--- config.mk ---
export PLATFORM = asap7
export DESIGN_NAME = bump_maneuver_ctrl
export DESIGN_NICKNAME = d
export VERILOG_FILES = /design/src/rtl/bumper_pkg.sv /design/src/rtl/bump_debounce.sv /design/src/rtl/bump_maneuver_ctrl.sv
export SDC_FILE = /design/constraint.sdc
export NUM_CORES = 1
export LEC_CHECK = 0
export CORE_UTILIZATION = 60
export CORNER = BC
export DETAILED_ROUTE_END_ITERATION = 10
export DONT_BUFFER_PORTS = 1
export PLACE_DENSITY = 0.78
export SETUP_SLACK_MARGIN = 10.0
export SLEW_MARGIN = 5
export SYNTH_ARGS = -nofsm -noshare
export SYNTH_HDL_FRONTEND = slang
export SYNTH_SLANG_ARGS = --single-unit
--- constraint.sdc ---
# times in ps, capacitances in fF
create_clock -name clk -period 314 [get_ports clk]
set_input_delay 15.7 -clock clk [delete_from_list [all_inputs] [get_ports clk]]
set_output_delay 15.7 -clock clk [all_outputs]
set_load 10 [all_outputs]
--- src/rtl/bumper_pkg.sv ---
// Shared types and constants for the bumper maneuver controller.
// The state enum, per-state motor pin encodings and default cycle counts live here.
package bumper_pkg;

   localparam int unsigned DEF_DEBOUNCE_CYCLES = 16;
   localparam int unsigned DEF_BACK_CYCLES     = 1000;
   localparam int unsigned DEF_TURN_CYCLES     = 500;
   localparam int unsigned DEF_CNT_W           = 16;
   localparam int unsigned STATE_W             = 3;
   localparam int unsigned RETRY_W             = 2;

   typedef enum logic [STATE_W-1:0] {
      ST_IDLE   = 3'd0,
      ST_FWD    = 3'd1,
      ST_BACK   = 3'd2,
      ST_TURN_L = 3'd3,
      ST_TURN_R = 3'd4,
      ST_HALT   = 3'd5
   } state_e;

   // Enables are active-low; dir=1 means forward.
   typedef struct packed {
      logic len;
      logic ldir;
      logic ren;
      logic rdir;
   } motor_t;

   localparam motor_t MOT_STOP   = '{len: 1'b1, ldir: 1'b0, ren: 1'b1, rdir: 1'b0};
   localparam motor_t MOT_FWD    = '{len: 1'b0, ldir: 1'b1, ren: 1'b0, rdir: 1'b1};
   localparam motor_t MOT_BACK   = '{len: 1'b0, ldir: 1'b0, ren: 1'b0, rdir: 1'b0};
   localparam motor_t MOT_TURN_L = '{len: 1'b1, ldir: 1'b0, ren: 1'b0, rdir: 1'b1};
   localparam motor_t MOT_TURN_R = '{len: 1'b0, ldir: 1'b1, ren: 1'b1, rdir: 1'b0};

   function automatic motor_t motor_decode(input state_e s);
      motor_t m;
      case (s)
         ST_FWD:    m = MOT_FWD;
         ST_BACK:   m = MOT_BACK;
         ST_TURN_L: m = MOT_TURN_L;
         ST_TURN_R: m = MOT_TURN_R;
         default:   m = MOT_STOP;
      endcase
      return m;
   endfunction

endpackage

--- src/rtl/bump_debounce.sv ---
// Bumper input conditioning: 2-flop synchronizer then a saturating press counter.
// level_o rises after DEBOUNCE_CYCLES pressed samples and drops on the first released one.
module bump_debounce
   import bumper_pkg::*;
#(
   parameter int unsigned DEBOUNCE_CYCLES = DEF_DEBOUNCE_CYCLES,
   parameter int unsigned CNT_W           = DEF_CNT_W
) (
   input  logic clk,
   input  logic reset,
   input  logic bumper_n_i,
   output logic level_o
);

   localparam logic [CNT_W-1:0] CNT_MAX = CNT_W'(DEBOUNCE_CYCLES);

   logic [1:0]       sync_q;
   logic [CNT_W-1:0] cnt_q, cnt_d;
   logic             level_q;

   always_comb begin
      cnt_d = cnt_q;
      if (sync_q[1]) begin
         cnt_d = '0;
      end else if (cnt_q != CNT_MAX) begin
         cnt_d = cnt_q + CNT_W'(1);
      end
   end

   always_ff @(posedge clk or negedge reset) begin
      if (!reset) begin
         sync_q  <= 2'b11;
         cnt_q   <= '0;
         level_q <= 1'b0;
      end else begin
         sync_q  <= {sync_q[0], bumper_n_i};
         cnt_q   <= cnt_d;
         level_q <= (cnt_d == CNT_MAX);
      end
   end

   assign level_o = level_q;

endmodule

--- src/rtl/bump_maneuver_ctrl.sv ---
// Bumper robot maneuver sequencer: FWD, then BACK / pivot phases on a debounced bump.
// Define BUMPCTRL_RETRY_EN to re-back while the bumper stays pressed, halting after three retries.
module bump_maneuver_ctrl
   import bumper_pkg::*;
#(
   parameter int unsigned DEBOUNCE_CYCLES = DEF_DEBOUNCE_CYCLES,
   parameter int unsigned BACK_CYCLES     = DEF_BACK_CYCLES,
   parameter int unsigned TURN_CYCLES     = DEF_TURN_CYCLES,
   parameter int unsigned CNT_W           = DEF_CNT_W
) (
   input  logic               clk,
   input  logic               reset,
   input  logic               run,
   input  logic               l_bumper,
   input  logic               r_bumper,
   output logic               len,
   output logic               ldir,
   output logic               ren,
   output logic               rdir,
   output logic               busy,
   output logic [STATE_W-1:0] state
);

   localparam logic [CNT_W-1:0] BACK_LD  = CNT_W'(BACK_CYCLES);
   localparam logic [CNT_W-1:0] TURN_LD  = CNT_W'(TURN_CYCLES);
   localparam logic [CNT_W-1:0] TURN2_LD = CNT_W'(2 * TURN_CYCLES);
   localparam logic [CNT_W-1:0] PHASE_LAST = CNT_W'(1);

   logic l_lvl, r_lvl;
   logic l_prev_q, r_prev_q;
   logic l_rise, r_rise;

   state_e           state_q, state_d;
   logic [CNT_W-1:0] phase_q, phase_d;
   logic             turn_l_q, turn_l_d;  // pivot left (right side was hit)
   logic             dbl_q, dbl_d;        // both sides hit together: double-length pivot
   motor_t           mot;

   bump_debounce #(.DEBOUNCE_CYCLES(DEBOUNCE_CYCLES), .CNT_W(CNT_W)) u_deb_l (
      .clk        (clk),
      .reset      (reset),
      .bumper_n_i (l_bumper),
      .level_o    (l_lvl)
   );

   bump_debounce #(.DEBOUNCE_CYCLES(DEBOUNCE_CYCLES), .CNT_W(CNT_W)) u_deb_r (
      .clk        (clk),
      .reset      (reset),
      .bumper_n_i (r_bumper),
      .level_o    (r_lvl)
   );

   assign l_rise = l_lvl & ~l_prev_q;
   assign r_rise = r_lvl & ~r_prev_q;

`ifdef BUMPCTRL_RETRY_EN
   logic [RETRY_W-1:0] retry_q, retry_d;
   logic               side_pressed;

   assign side_pressed = dbl_q    ? (l_lvl | r_lvl) :
                         turn_l_q ? r_lvl : l_lvl;
`endif

   // Next-state and phase counter
   always_comb begin
      state_d  = state_q;
      phase_d  = phase_q;
      turn_l_d = turn_l_q;
      dbl_d    = dbl_q;
`ifdef BUMPCTRL_RETRY_EN
      retry_d  = retry_q;
`endif
      case (state_q)
         ST_IDLE: begin
            if (run) begin
               state_d = ST_FWD;
`ifdef BUMPCTRL_RETRY_EN
               retry_d = '0;
`endif
            end
         end
         ST_FWD: begin
            if (!run) begin
               state_d = ST_IDLE;
            end else if (l_rise || r_rise) begin
               state_d  = ST_BACK;
               phase_d  = BACK_LD;
               turn_l_d = r_rise & ~l_rise;
               dbl_d    = l_rise & r_rise;
            end
         end
         ST_BACK: begin
            if (phase_q == PHASE_LAST) begin
               state_d = turn_l_q ? ST_TURN_L : ST_TURN_R;
               phase_d = dbl_q ? TURN2_LD : TURN_LD;
            end else begin
               phase_d = phase_q - CNT_W'(1);
            end
         end
         ST_TURN_L, ST_TURN_R: begin
            if (phase_q == PHASE_LAST) begin
               phase_d = '0;
`ifdef BUMPCTRL_RETRY_EN
               if (side_pressed) begin
                  if (retry_q == RETRY_W'(2)) begin
                     state_d = ST_HALT;
                  end else begin
                     state_d = ST_BACK;
                     phase_d = BACK_LD;
                     retry_d = retry_q + RETRY_W'(1);
                  end
               end else if (run) begin
                  state_d = ST_FWD;
                  retry_d = '0;
               end else begin
                  state_d = ST_IDLE;
               end
`else
               state_d = run ? ST_FWD : ST_IDLE;
`endif
            end else begin
               phase_d = phase_q - CNT_W'(1);
            end
         end
         ST_HALT: state_d = ST_HALT;
         default: state_d = ST_IDLE;
      endcase
   end

   always_ff @(posedge clk or negedge reset) begin
      if (!reset) begin
         state_q  <= ST_IDLE;
         phase_q  <= '0;
         turn_l_q <= 1'b0;
         dbl_q    <= 1'b0;
         l_prev_q <= 1'b0;
         r_prev_q <= 1'b0;
`ifdef BUMPCTRL_RETRY_EN
         retry_q  <= '0;
`endif
      end else begin
         state_q  <= state_d;
         phase_q  <= phase_d;
         turn_l_q <= turn_l_d;
         dbl_q    <= dbl_d;
         l_prev_q <= l_lvl;
         r_prev_q <= r_lvl;
`ifdef BUMPCTRL_RETRY_EN
         retry_q  <= retry_d;
`endif
      end
   end

   // Moore outputs decoded straight from the state register
   assign mot   = motor_decode(state_q);
   assign len   = mot.len;
   assign ldir  = mot.ldir;
   assign ren   = mot.ren;
   assign rdir  = mot.rdir;
   assign busy  = (state_q == ST_BACK) || (state_q == ST_TURN_L) || (state_q == ST_TURN_R);
   assign state = state_q;

endmodule

After elaboration in Yosys (flattened, before gate mapping)
Index checks and enable logic that the tools add are counted.

$add $sub $neg: 3. Eq/ne operators: 16. Muxes and demuxes: 19. Bitwise logic cells: 7. Reductions and logical operators: 9.

Operators by type and width (count): 2-to-1 mux 16 bit (8); one-hot mux 16 bit (3 select lines) (1); adder 16 x 1 -> 16 bit, second input constant (2); equality test 16 x 5 -> 1 bit, second input constant (2); inequality test 16 x 5 -> 1 bit, second input constant (2); 2-to-1 mux 3 bit (6); equality test 16 x 1 -> 1 bit, second input constant (1); one-hot mux 4 bit (4 select lines) (1); subtractor 16 x 1 -> 16 bit, second input constant (1); one-hot mux 3 bit (5 select lines) (1); 2-to-1 mux 10 bit (1); inequality test 2 bit, second input constant (5); equality test 3 x 2 -> 1 bit, second input constant (2); equality test 3 bit, second input constant (2); AND reduction 3 bit (2); AND 1 bit (4); AND reduction 4 bit (1); equality test 3 x 1 -> 1 bit, second input constant (1); logical NOT 3 bit (1); logical OR 1 bit (3); inequality test 3 bit, second input constant (1); inverter 1 bit (3); nonzero test 3 bit (1); OR reduction 2 bit (1); 2-to-1 mux 1 bit (1).

Register bits after elaboration: 61. Bits of input ports: 5. Output and inout port bits: 8. Word-level logic and storage cells: 66.

Depth between registers and ports, before layout
Gate-level depths: netlist (run 1).

Depth in word-level cells: 6. Gate-level depth with buffers: 8. Gate-level depth less buffers: 6.

Hierarchy
A second synthesis (run 1) with hierarchy kept.

Cell total of the unflattened synthesis: 344. Area, all modules: 52.328 µm².

By module, submodules not included: bump_maneuver_ctrl (instances 1, cells an instance 159, area each 22.861 µm²); bump_debounce (u_deb_r) (instances 1, cells an instance 94, area each 14.770 µm²); bump_debounce (u_deb_l) (instances 1, cells an instance 91, area each 14.697 µm²).

Worst setup path after synthesis (run 1)
Ideal clock, no wire load.

Path type: register -> register. Start: register state_q[0] (netlist: state[0]). End: register state_q[0] (netlist: state[0]). Library setup time: 15.0 ps. Arrival time: 233.1 ps. Data required time: 299.0 ps. Slack: 65.9 ps. Cell stages (with the launch flop): 7. Cell sequence: DFFASRHQNx1 > INVx1 > OR3x2 > NAND2x2 > AOI211x1 > NAND3x1 > AND4x1.

Cells in the longest elaborated chain, start to end: 4.

Ends and longest elaborated chain: start: declaration (RTL line bump_maneuver_ctrl.sv:33) `state_e state_q, state_d;`; start signal: assignment (RTL line bump_maneuver_ctrl.sv:142) `state_q <= state_d;`; equality test 3 x 2 -> 1 bit / equality test 3 bit (equally long branches) (RTL line bump_maneuver_ctrl.sv:73) `case (state_q)`; OR reduction 2 bit (RTL line bump_maneuver_ctrl.sv:73); inequality test 2 bit (no line); AND reduction 4 bit (no line).

Parallel ways exist; a longest one is shown, timed or not. A chain may end at the register's enable or synchronous reset.

Worst setup path in the final report (run 1)
Start: register state_q[0] (netlist: state[0]). End: output port len.

Cells in the longest elaborated chain, start to end: 2.

Ends and longest elaborated chain: equality test 3 bit, or another cell as far along (RTL line bumper_pkg.sv:37) `case (s)`; one-hot mux 4 bit (4 select lines) (*) (RTL line bumper_pkg.sv:37); end: declaration (RTL line bump_maneuver_ctrl.sv:16) `output logic len,`.

Mark *: on every way between the ends. The rest lies on a longest branch, timed or not.

==> metrics.md, run 1 <==
| Metric | Value |
|---|---|
| H-tree Lvls | `3` |
| M2 Wirelength | `286 um` |
| CTS root buf | `BUFx2` |
| Post-synth top cells | `DFFASRHQNx1, AND3x1, INVx1` |
| Clk Latency, worst-skew pair | `45 ps` |
| N_diodes | `0` |
| Core Area | `80.4 um2` |
| Leakage | `~29 nW` |
| Layout Nets | `413` |
| Vias in the first global route | `roughly 3,000` |
| Vias/cell | `a little under 7` |
| HPWL after detailed placement | `559 um` |
| RSZ-0062 raised after global routing | `no` |
| PostCTS Resize Cnt | `0` |
| Antenna-violating nets left | `0` |
| Postcts setup bufs | `0` |
| Initial core utilization | `61.4%` |
| Flop and latch count out of synthesis | `61` |
| Iter 0 DRT Violations | `between 100 and 150` |
| Post-synth top area share | `between 40% and 50%` |
| Seq/Total Area, Yosys | `a little under half` |
| WL/cell | `1.64 um` |
| Max Clk Rate | `3.83 GHz` |
| Global route total overflow | `0` |
| Worst IR Drop VDD | `approximately 1900 uV` |
| Synth Instances | `333` |
| DR pass1 iterations | `4` |
| Worst R2R Start | `state[1]` |
| WL M3 | `416 um` |
| CTS Buf Count | `9` |
| Area delta synth->final | `13.3%` |
| Post-Route Setup TNS | `0 ps` |
| RePlAce Congestion | `0.526` |
| Critical path origin | `state[0]` |
| Final clock skew | `3.81 ps` |
| # hold bufs at CTS | `10` |
| WP data arrival | `about 250 ps` |
| DRC viols | `0` |
| PortBufs | `0` |
| Minimum clock period | `between 200 and 300 ps` |
| Async SR Flop Fraction | `100%` |
| WHS | `3.97 ps` |
| Area leader, netlist | `DFFASRHQNx1` |
| Ports | `13` |
| Bufs on Longest Clock Path | `2` |
| CP endpoint kind | `output pin` |
| Primary FF master, synth | `DFFASRHQNx1` |
| Fillers | `between 400 and 500` |
| Mapped cell area | `49.3 um2` |
| M4 wire len | `64 um` |
| Inst Count DP | `453` |
| Pwr/cell area | `7680 mW/mm2` |
| Worst-path fanout max | `7` |
| First-pass GRT wire length | `1350 um` |
| Ranking of synthesized cells by area | `DFFASRHQNx1, AND3x1, NAND2x1` |
| Max-Cap Viols | `0` |
| Pin count of the biggest net entering global routing | `62` |
| Startpoint Class | `flip-flop` |
| CP required | `just under 300 ps` |
| Reg clk slew, reported paths | `23 ps` |
| Most common cell in the synthesized netlist | `DFFASRHQNx1` |
| Setup violators final | `0` |
| Worst-margin pin slew | `201 ps` |
| Hold path cells | `4` |
| Hold Startpoint | `l_bumper` |
| Max transition margin | `37.3%` |
| Outcome | `complete, no violations` |
| Fin cells | `around 480` |
| Slew Limit Fails | `0` |
| Die width | `11.1 um` |
| Final worst-path cycle share | `83.2%` |
| Synth cell types | `37` |
| Worst min path class | `input pin to flip-flop` |
| Synth warnings | `1` |
| Share of cells above drive strength 1 | `23.5%` |
| Vias | `3,288` |
| Rows | `33` |
| WS Path Type | `flip-flop to output pin` |
| Worst r2r path cells | `6` |
| WL final | `786 um` |
| Mean Syn Cell Area | `0.148 um2` |
| Hold Fails Final Rpt | `0` |
| GRT Overall Usage | `8.25%` |
| Chip height | `11.1 um` |
| CTS tree | `built` |
| Sink Count | `61` |
| Die Area | `122 um2` |
-- final timing paths --
check | slack, ps | end
setup / recovery | 53 | len
hold / removal | 4 | u_deb_l.sync_q[0]
setup reg to reg | 55 | phase_q[7]
hold reg to reg | 31 | u_deb_l.sync_q[1]
max in group asynchronous | 226 | u_deb_l.sync_q[0]
min in group asynchronous | 6 | phase_q[14]
-- final cells by class --
cell class | instances | area [um2] | share of cell area, %
Inverter | 30 | 1.33 | 2.38
Sequential cell | 61 | 23.1 | 41.4
Clock buffer | 14 | 1.44 | 2.58
Clock inverter | 2 | 0.160 | 0.287
Multi-Input combinational cell | 227 | 23.7 | 42.5
Timing Repair Buffer | 18 | 1.49 | 2.66
Tie cell | 61 | 2.67 | 4.78
Tap cell | 66 | 1.92 | 3.45
-- through the flow --
stage / setup slack [ps] / power (mW) / cell area, um2 / util, %
floorplan: 65.9 / 0.214 / 51.9 / -
global placement: 62.1 / 0.214 / 53.5 / 66.6
detailed placement: 62.1 / 0.214 / 53.5 / 66.6
CTS: 51.5 / 0.431 / 55.8 / 69.5
global route: 42.7 / 0.444 / 55.8 / 69.5
finish: 52.7 / 0.429 / 55.8 / 69.5
-- metal layers --
layer / vias to the layer above / share of wire (%) / GRT usage (%)
M5: 0 / 2.3 / 2.66
M3: 155 / 53 / 17.0
M7: - / 0 / 0
M2: 1848 / 36 / 18.9
M1: 1269 / - / -
M6: 0 / 0 / 0
M4: 16 / 8.1 / 1.94
-- power breakdown --
group | switching, mW | total, mW | internal, mW
Combinational | 0.0180 | 0.0267 | 0.00864
Sequential | 0.00573 | 0.190 | 0.185
Clock | 0.105 | 0.212 | 0.106
-- cells by family after synthesis --
group	after synthesis	share of synthesized area, %
simple gates	153	29.5
compound gates	63	15.0
flops	61	46.9
buf+inv	44	4.91
xor+xnor	11	3.58
other cells	1	0.0887
-- cell usage in the layout (no fill, tap or decap), types with 6 or more instances in the layout --
cell         Yosys  layout
AND2x2          19      19
OA21x2           9       9
NAND2x1         26      26
AND3x1          38      38
AOI21x1          7       7
OR4x1            8       8
AO21x1          10      10
TIEHIx1          1      61
NAND3x1          6       6
OAI21x1         15      15
BUFx3            5       7
DFFASRHQNx1     61      61
XOR2x2           7       7
OR3x1           16      16
BUFx2            9      21
AND4x1          13      13
INVx1           29      29
OR2x2            8       8
-- critical path, stage by stage, from the launching register on --
cell	delay, ps
DFFASRHQNx1	46
INVx1	13
BUFx3	28
AND2x2	35
OA21x2	38
NOR2x1	40
-- registers in the layout, indices dropped and copies added (netlist names), 2 cells and up --
| signal | count |
|---|---|
| u_deb_r.sync_q | 2 |
| u_deb_l.sync_q | 2 |
| u_deb_l.cnt_q | 16 |
| phase_q | 16 |
| state | 3 |
| u_deb_r.cnt_q | 16 |
(Power assumes the default switching activity.)
==> run 2, diff against run 1 <==
- clock period: 314 -> 250 ps (I/O delays scaled with it)
==> metrics.md, run 2 (synthesized netlist as in run 1, its figures left out) <==
| Metric | Value |
|---|---|
| Combinational power share | `7.6%` |
| Worst-margin pin slew | `222 ps` |
| First-pass GRT wire length | `1430 um` |
| PostCTS Resize Cnt | `0` |
| Share of cells above drive strength 1 | `27.6%` |
| Leakage | `~32 nW` |
| Final worst-path cycle share | `94.2%` |
| Initial core utilization | `61.4%` |
| Hold Fails Final Rpt | `2` |
| CP most frequent cell | `OR4x2` |
| Critical Path Max Stage Delay | `between 50 and 60 ps` |
| Pwr/cell area | `around 9400 mW/mm2` |
| WHS | `-2.27 ps` |
| Biggest regs | `phase_q (16), u_deb_l.cnt_q (16), u_deb_r.cnt_q (16)` |
| Startpoint Class | `flip-flop` |
| CP required | `about 280 ps` |
| PortBufs | `0` |
| Minimum clock period | `approximately 240 ps` |
| WP data arrival | `266 ps` |
| Cell internal pwr | `0.389 mW` |
| Vias in the first global route | `3,284` |
| RSZ-0062 raised after global routing | `no` |
| Ports | `13` |
| Antenna-violating nets left | `0` |
| Worst min path class | `input pin to async pin` |
| Clk Latency, worst-skew pair | `roughly 44 ps` |
| DR pass1 iterations | `4` |
| M4 wire len | `67 um` |
| Buffer and inverter count on the worst path | `0` |
| Global route total overflow | `0` |
| Worst-path fanout max | `6` |
| Bufs on Longest Clock Path | `2` |
| Max-Cap Viols | `0` |
| Sw power | `0.157 mW` |
| CP endpoint kind | `flip-flop` |
| Outcome | `complete, but fails checks` |
| Final clock skew | `3.47 ps` |
| Vias | `3,457` |
| Die width | `11.1 um` |
| Layout Nets | `436` |
| CTS root buf | `BUFx2` |
| Area delta synth->final | `17.5%` |
| Seq pwr share | `43.3%` |
| H-tree Lvls | `3` |
| Chip height | `11.1 um` |
| Fillers | `422` |
| Pin count of the biggest net entering global routing | `62` |
| Rows | `33` |
| Max Clk Rate | `4.25 GHz` |
| N_diodes | `0` |
| Slew Limit Fails | `0` |
| RePlAce Congestion | `between 0.5 and 0.6` |
| HPWL after detailed placement | `612 um` |
| DRC viols | `0` |
| Worst IR Drop VDD | `3350 uV` |
| Max transition margin | `30.5%` |
| M2 Wirelength | `290 um` |
| GRT Overall Usage | `8.83%` |
| CTS Buf Count | `9` |
| Clock power share | `49.1%` |
| Setup violators final | `0` |
| Vias/cell | `6.90` |
| Failing checks | `hold timing` |
| WL M3 | `468 um` |
| Crit path cell chain | `OR4x2 > OR4x2 > OR4x1 > AND3x1 > OR5x1 > NOR3x1` |
| Core Area | `roughly 80 um2` |
| Die Area | `approximately 120 um2` |
| WL final | `around 850 um` |
| WS Path Type | `flip-flop to flip-flop` |
| Commonest non-fill, non-tap cells in the layout | `DFFASRHQNx1, TIEHIx1, AND3x1` |
| Post-Route Setup TNS | `0 ps` |
| Cell family with most CP delay | `simple AND/OR/NAND/NOR gates` |
| Sink Count | `between 60 and 70` |
| Sw Share | `roughly 29%` |
| WL/cell | `between 1.5 and 2 um` |
| Reg clk slew, reported paths | `21 ps` |
| CTS tree | `built` |
| CP max-delay cell | `DFFASRHQNx1` |
| Iter 0 DRT Violations | `144` |
[run 2: cell types whose count changed in the layout (fill, tap and decap cells not counted), sizes merged]
cell,delta
INV,-2
BUF,+24
[run 2: per-layer routing]
layer	GRT usage, %	vias to the layer above	share of wire, %
M1	-	1314	-
M2	19.1	1939	34
M3	19.2	186	55
M4	1.87	18	7.9
M5	2.83	0	2.1
M6	0	0	0
M7	0	-	0
[run 2: power groups by stage]
stage / combinational (mW) / clock [mW] / sequential [mW]
after global placement: 0.0294 / 0 / 0.243
after CTS: 0.0406 / 0.268 / 0.236
after global routing: 0.0443 / 0.280 / 0.236
final: 0.0417 / 0.267 / 0.236
after detailed placement: 0.0296 / 0 / 0.243
after floorplan: 0.0241 / 0 / 0.244
[run 2: area by class of cell]
class,count,area (um2),area share (%)
multi-input combinational,227,23.7,40.9
sequential,61,23.1,39.9
tie,61,2.67,4.61
timing repair buffer,41,3.51,6.07
clock buffer,15,1.60,2.77
inverter,30,1.36,2.34
tap,66,1.92,3.32
[run 2: worst reg2reg max path, stage delays in order, from the launching register on]
cell,delay (ps)
DFFASRHQNx1,54
OR4x2,36
OR4x2,40
OR4x1,31
AND3x1,14
OR5x1,36
NOR3x1,11
[run 2: worst paths after layout]
| kind | start | end | cells past startpoint | slack [ps] |
|---|---|---|---|---|
| min reg2reg | u_deb_l.sync_q[0] | u_deb_l.sync_q[1] | 1 | 33 |
| max in group asynchronous | reset | u_deb_r.sync_q[0] | 1 | 157 |
| min | reset | phase_q[9] | 1 | -2 |
| max reg2reg | u_deb_r.cnt_q[2] | u_deb_r.level_o | 6 | 14 |
| max | u_deb_r.cnt_q[2] | u_deb_r.level_o | 6 | 14 |
| min in group clk | run | state[0] | 5 | 5 |
[run 2: through the flow]
step	setup WS, ps	total power, mW	area, um2	utilization, %	instances
2_1_floorplan	9.74	0.268	51.9	-	393
3_3_place_gp	21.3	0.272	55.3	68.8	472
3_5_place_dp	17.1	0.273	55.3	68.8	472
4_1_cts	12.6	0.545	57.7	71.8	498
5_1_grt	10.9	0.561	57.9	72.1	501
6_report	14.5	0.545	57.9	72.1	501
[run 2: what timing repair did]
action | CTS | global route
hold buffers | 11 | 2
setup buffers | 0 | 1
hold endpoints to repair | 65 | 2
setup endpoints to repair | 0 | 1
==> run 3, diff against run 2 <==
- CAP_MARGIN: not set -> 20
- REMOVE_ABC_BUFFERS: not set -> 1
==> metrics.md, run 3 (synthesized netlist as in run 1, its figures left out) <==
| Metric | Value |
|---|---|
| Outcome | `complete, no violations` |
| Area delta synth->final | `17.3%` |
| Worst IR Drop VDD | `2430 uV` |
| DR pass1 iterations | `4` |
| Crit path cell chain | `OR3x1 > OR4x2 > OR4x1 > AND3x1 > OR5x1 > NOR3x1` |
| Vias/cell | `around 6.8` |
| Ports | `13` |
| WHS | `0.339 ps` |
| RePlAce Congestion | `0.523` |
| Area post-placement | `55.2 um2` |
| Worst r2r dst | `u_deb_r.level_o` |
| PortBufs | `0` |
| Final Instance Area | `57.8 um2` |
| Vias in the first global route | `3,158` |
| Buffer and inverter count on the worst path | `0` |
| CTS tree | `built` |
| Rows | `33` |
| Bufs on Longest Clock Path | `2` |
| Reg clk slew, reported paths | `approximately 22 ps` |
| WL/cell | `1.64 um` |
| FF-to-FF setup slack | `15 ps` |
| Worst-path fanout max | `6` |
| Max-Cap Viols | `0` |
| Biggest regs | `phase_q (16), u_deb_l.cnt_q (16), u_deb_r.cnt_q (16)` |
| Worst r2r path cells | `6` |
| Die width | `11.1 um` |
| GRT Overall Usage | `8.65%` |
| WL final | `between 800 and 900 um` |
| Commonest non-fill, non-tap cells in the layout | `DFFASRHQNx1, TIEHIx1, AND3x1` |
| Worst path depth | `6` |
| Inst Count DP | `472` |
| Critical Path Max Stage Delay | `between 40 and 50 ps` |
| RSZ-0062 raised after global routing | `no` |
| Worst R2R Start | `u_deb_r.cnt_q[6]` |
| Layout Nets | `approximately 440` |
| Pwr/cell area | `8860 mW/mm2` |
| Vias | `around 3,400` |
| Core Area | `80.4 um2` |
| WP data arrival | `266 ps` |
| Max transition margin | `32.1%` |
| Worst min path class | `input pin to async pin` |
| CP max-delay cell | `DFFASRHQNx1` |
| Fin cells | `between 500 and 600` |
| Pin count of the biggest net entering global routing | `62` |
| Iter 0 DRT Violations | `123` |
| Share of cells above drive strength 1 | `between 20% and 30%` |
| HPWL after detailed placement | `583 um` |
| N_diodes | `0` |
| Initial core utilization | `61.4%` |
| First-pass GRT wire length | `1410 um` |
| Final clock skew | `3.59 ps` |
| CP required | `roughly 280 ps` |
| DRC viols | `0` |
| Slew Limit Fails | `0` |
| Antenna-violating nets left | `0` |
| Chip height | `11.1 um` |
| Die Area | `122 um2` |
| Max Clk Rate | `roughly 4.3 GHz` |
| Minimum clock period | `between 200 and 250 ps` |
| CP endpoint kind | `flip-flop` |
| Cell family with most CP delay | `simple AND/OR/NAND/NOR gates` |
| Clk Latency, worst-skew pair | `44 ps` |
| Worst-margin pin slew | `217 ps` |
| CTS Buf Count | `9` |
| Global route total overflow | `0` |
| Hold Fails Final Rpt | `0` |
| Sink Count | `roughly 60` |
| Leakage | `about 32 nW` |
| CTS root buf | `BUFx2` |
| H-tree Lvls | `3` |
| Post-Route Setup TNS | `0 ps` |
| PostCTS Resize Cnt | `0` |
| WS Path Type | `flip-flop to flip-flop` |
| Setup violators final | `0` |
| Startpoint Class | `flip-flop` |
| Final worst-path cycle share | `a little over nine tenths` |
==> run 3: repair_timing <==
item / CTS / global route
setup endpoints to repair: 0 / 1
hold buffers: 12 / 0
setup buffers: 0 / 5
hold endpoints to repair: 66 / 0
==> run 3: area by class of cell <==
cell class | instances | area (um2)
Clock buffer | 13 | 1.25
Clock inverter | 1 | 0.0729
Fill cell | 410 | 22.5
Inverter | 30 | 1.33
Multi-Input combinational cell | 227 | 23.7
Sequential cell | 61 | 23.1
Tap cell | 66 | 1.92
Tie cell | 61 | 2.67
Timing Repair Buffer | 44 | 3.73
==> run 3: worst max path at each step <==
stage	to	from	slack, ps
4_1_cts	u_deb_r.level_o	u_deb_r.cnt_q[4]	13
6_report	u_deb_r.level_o	u_deb_r.cnt_q[6]	15
5_1_grt	u_deb_r.level_o	u_deb_r.cnt_q[6]	9
2_1_floorplan	phase_q[9]	state[0]	-54
3_3_place_gp	u_deb_r.level_o	u_deb_r.cnt_q[4]	23
3_5_place_dp	u_deb_r.level_o	u_deb_r.cnt_q[4]	18
==> run 3: per-stage QoR <==
step	power [mW]	util, %	setup WS, ps
6_report	0.512	71.9	14.8
5_1_grt	0.529	71.9	9.38
4_1_cts	0.514	71.4	13.1
2_1_floorplan	0.267	-	-53.8
3_5_place_dp	0.273	68.7	18.1
3_3_place_gp	0.273	68.7	22.6
==> run 3: per-layer routing <==
metal  global-route usage (%)  up-vias  wire (um)
M4                       1.58       13         69
M2                       19.9     1902        311
M7                          0        -          0
M5                       2.63        0         12
M6                          0        0          0
M1                          -     1319          -
M3                       18.2      190        432
==> run 3: report_power, final <==
| part | total [mW] | internal [mW] | switching (mW) | leakage, nW |
|---|---|---|---|---|
| combinational | 0.0424 | 0.0149 | 0.0275 | 24.9 |
| clock | 0.234 | 0.108 | 0.125 | 0.940 |
| sequential | 0.236 | 0.232 | 0.00371 | 6.50 |
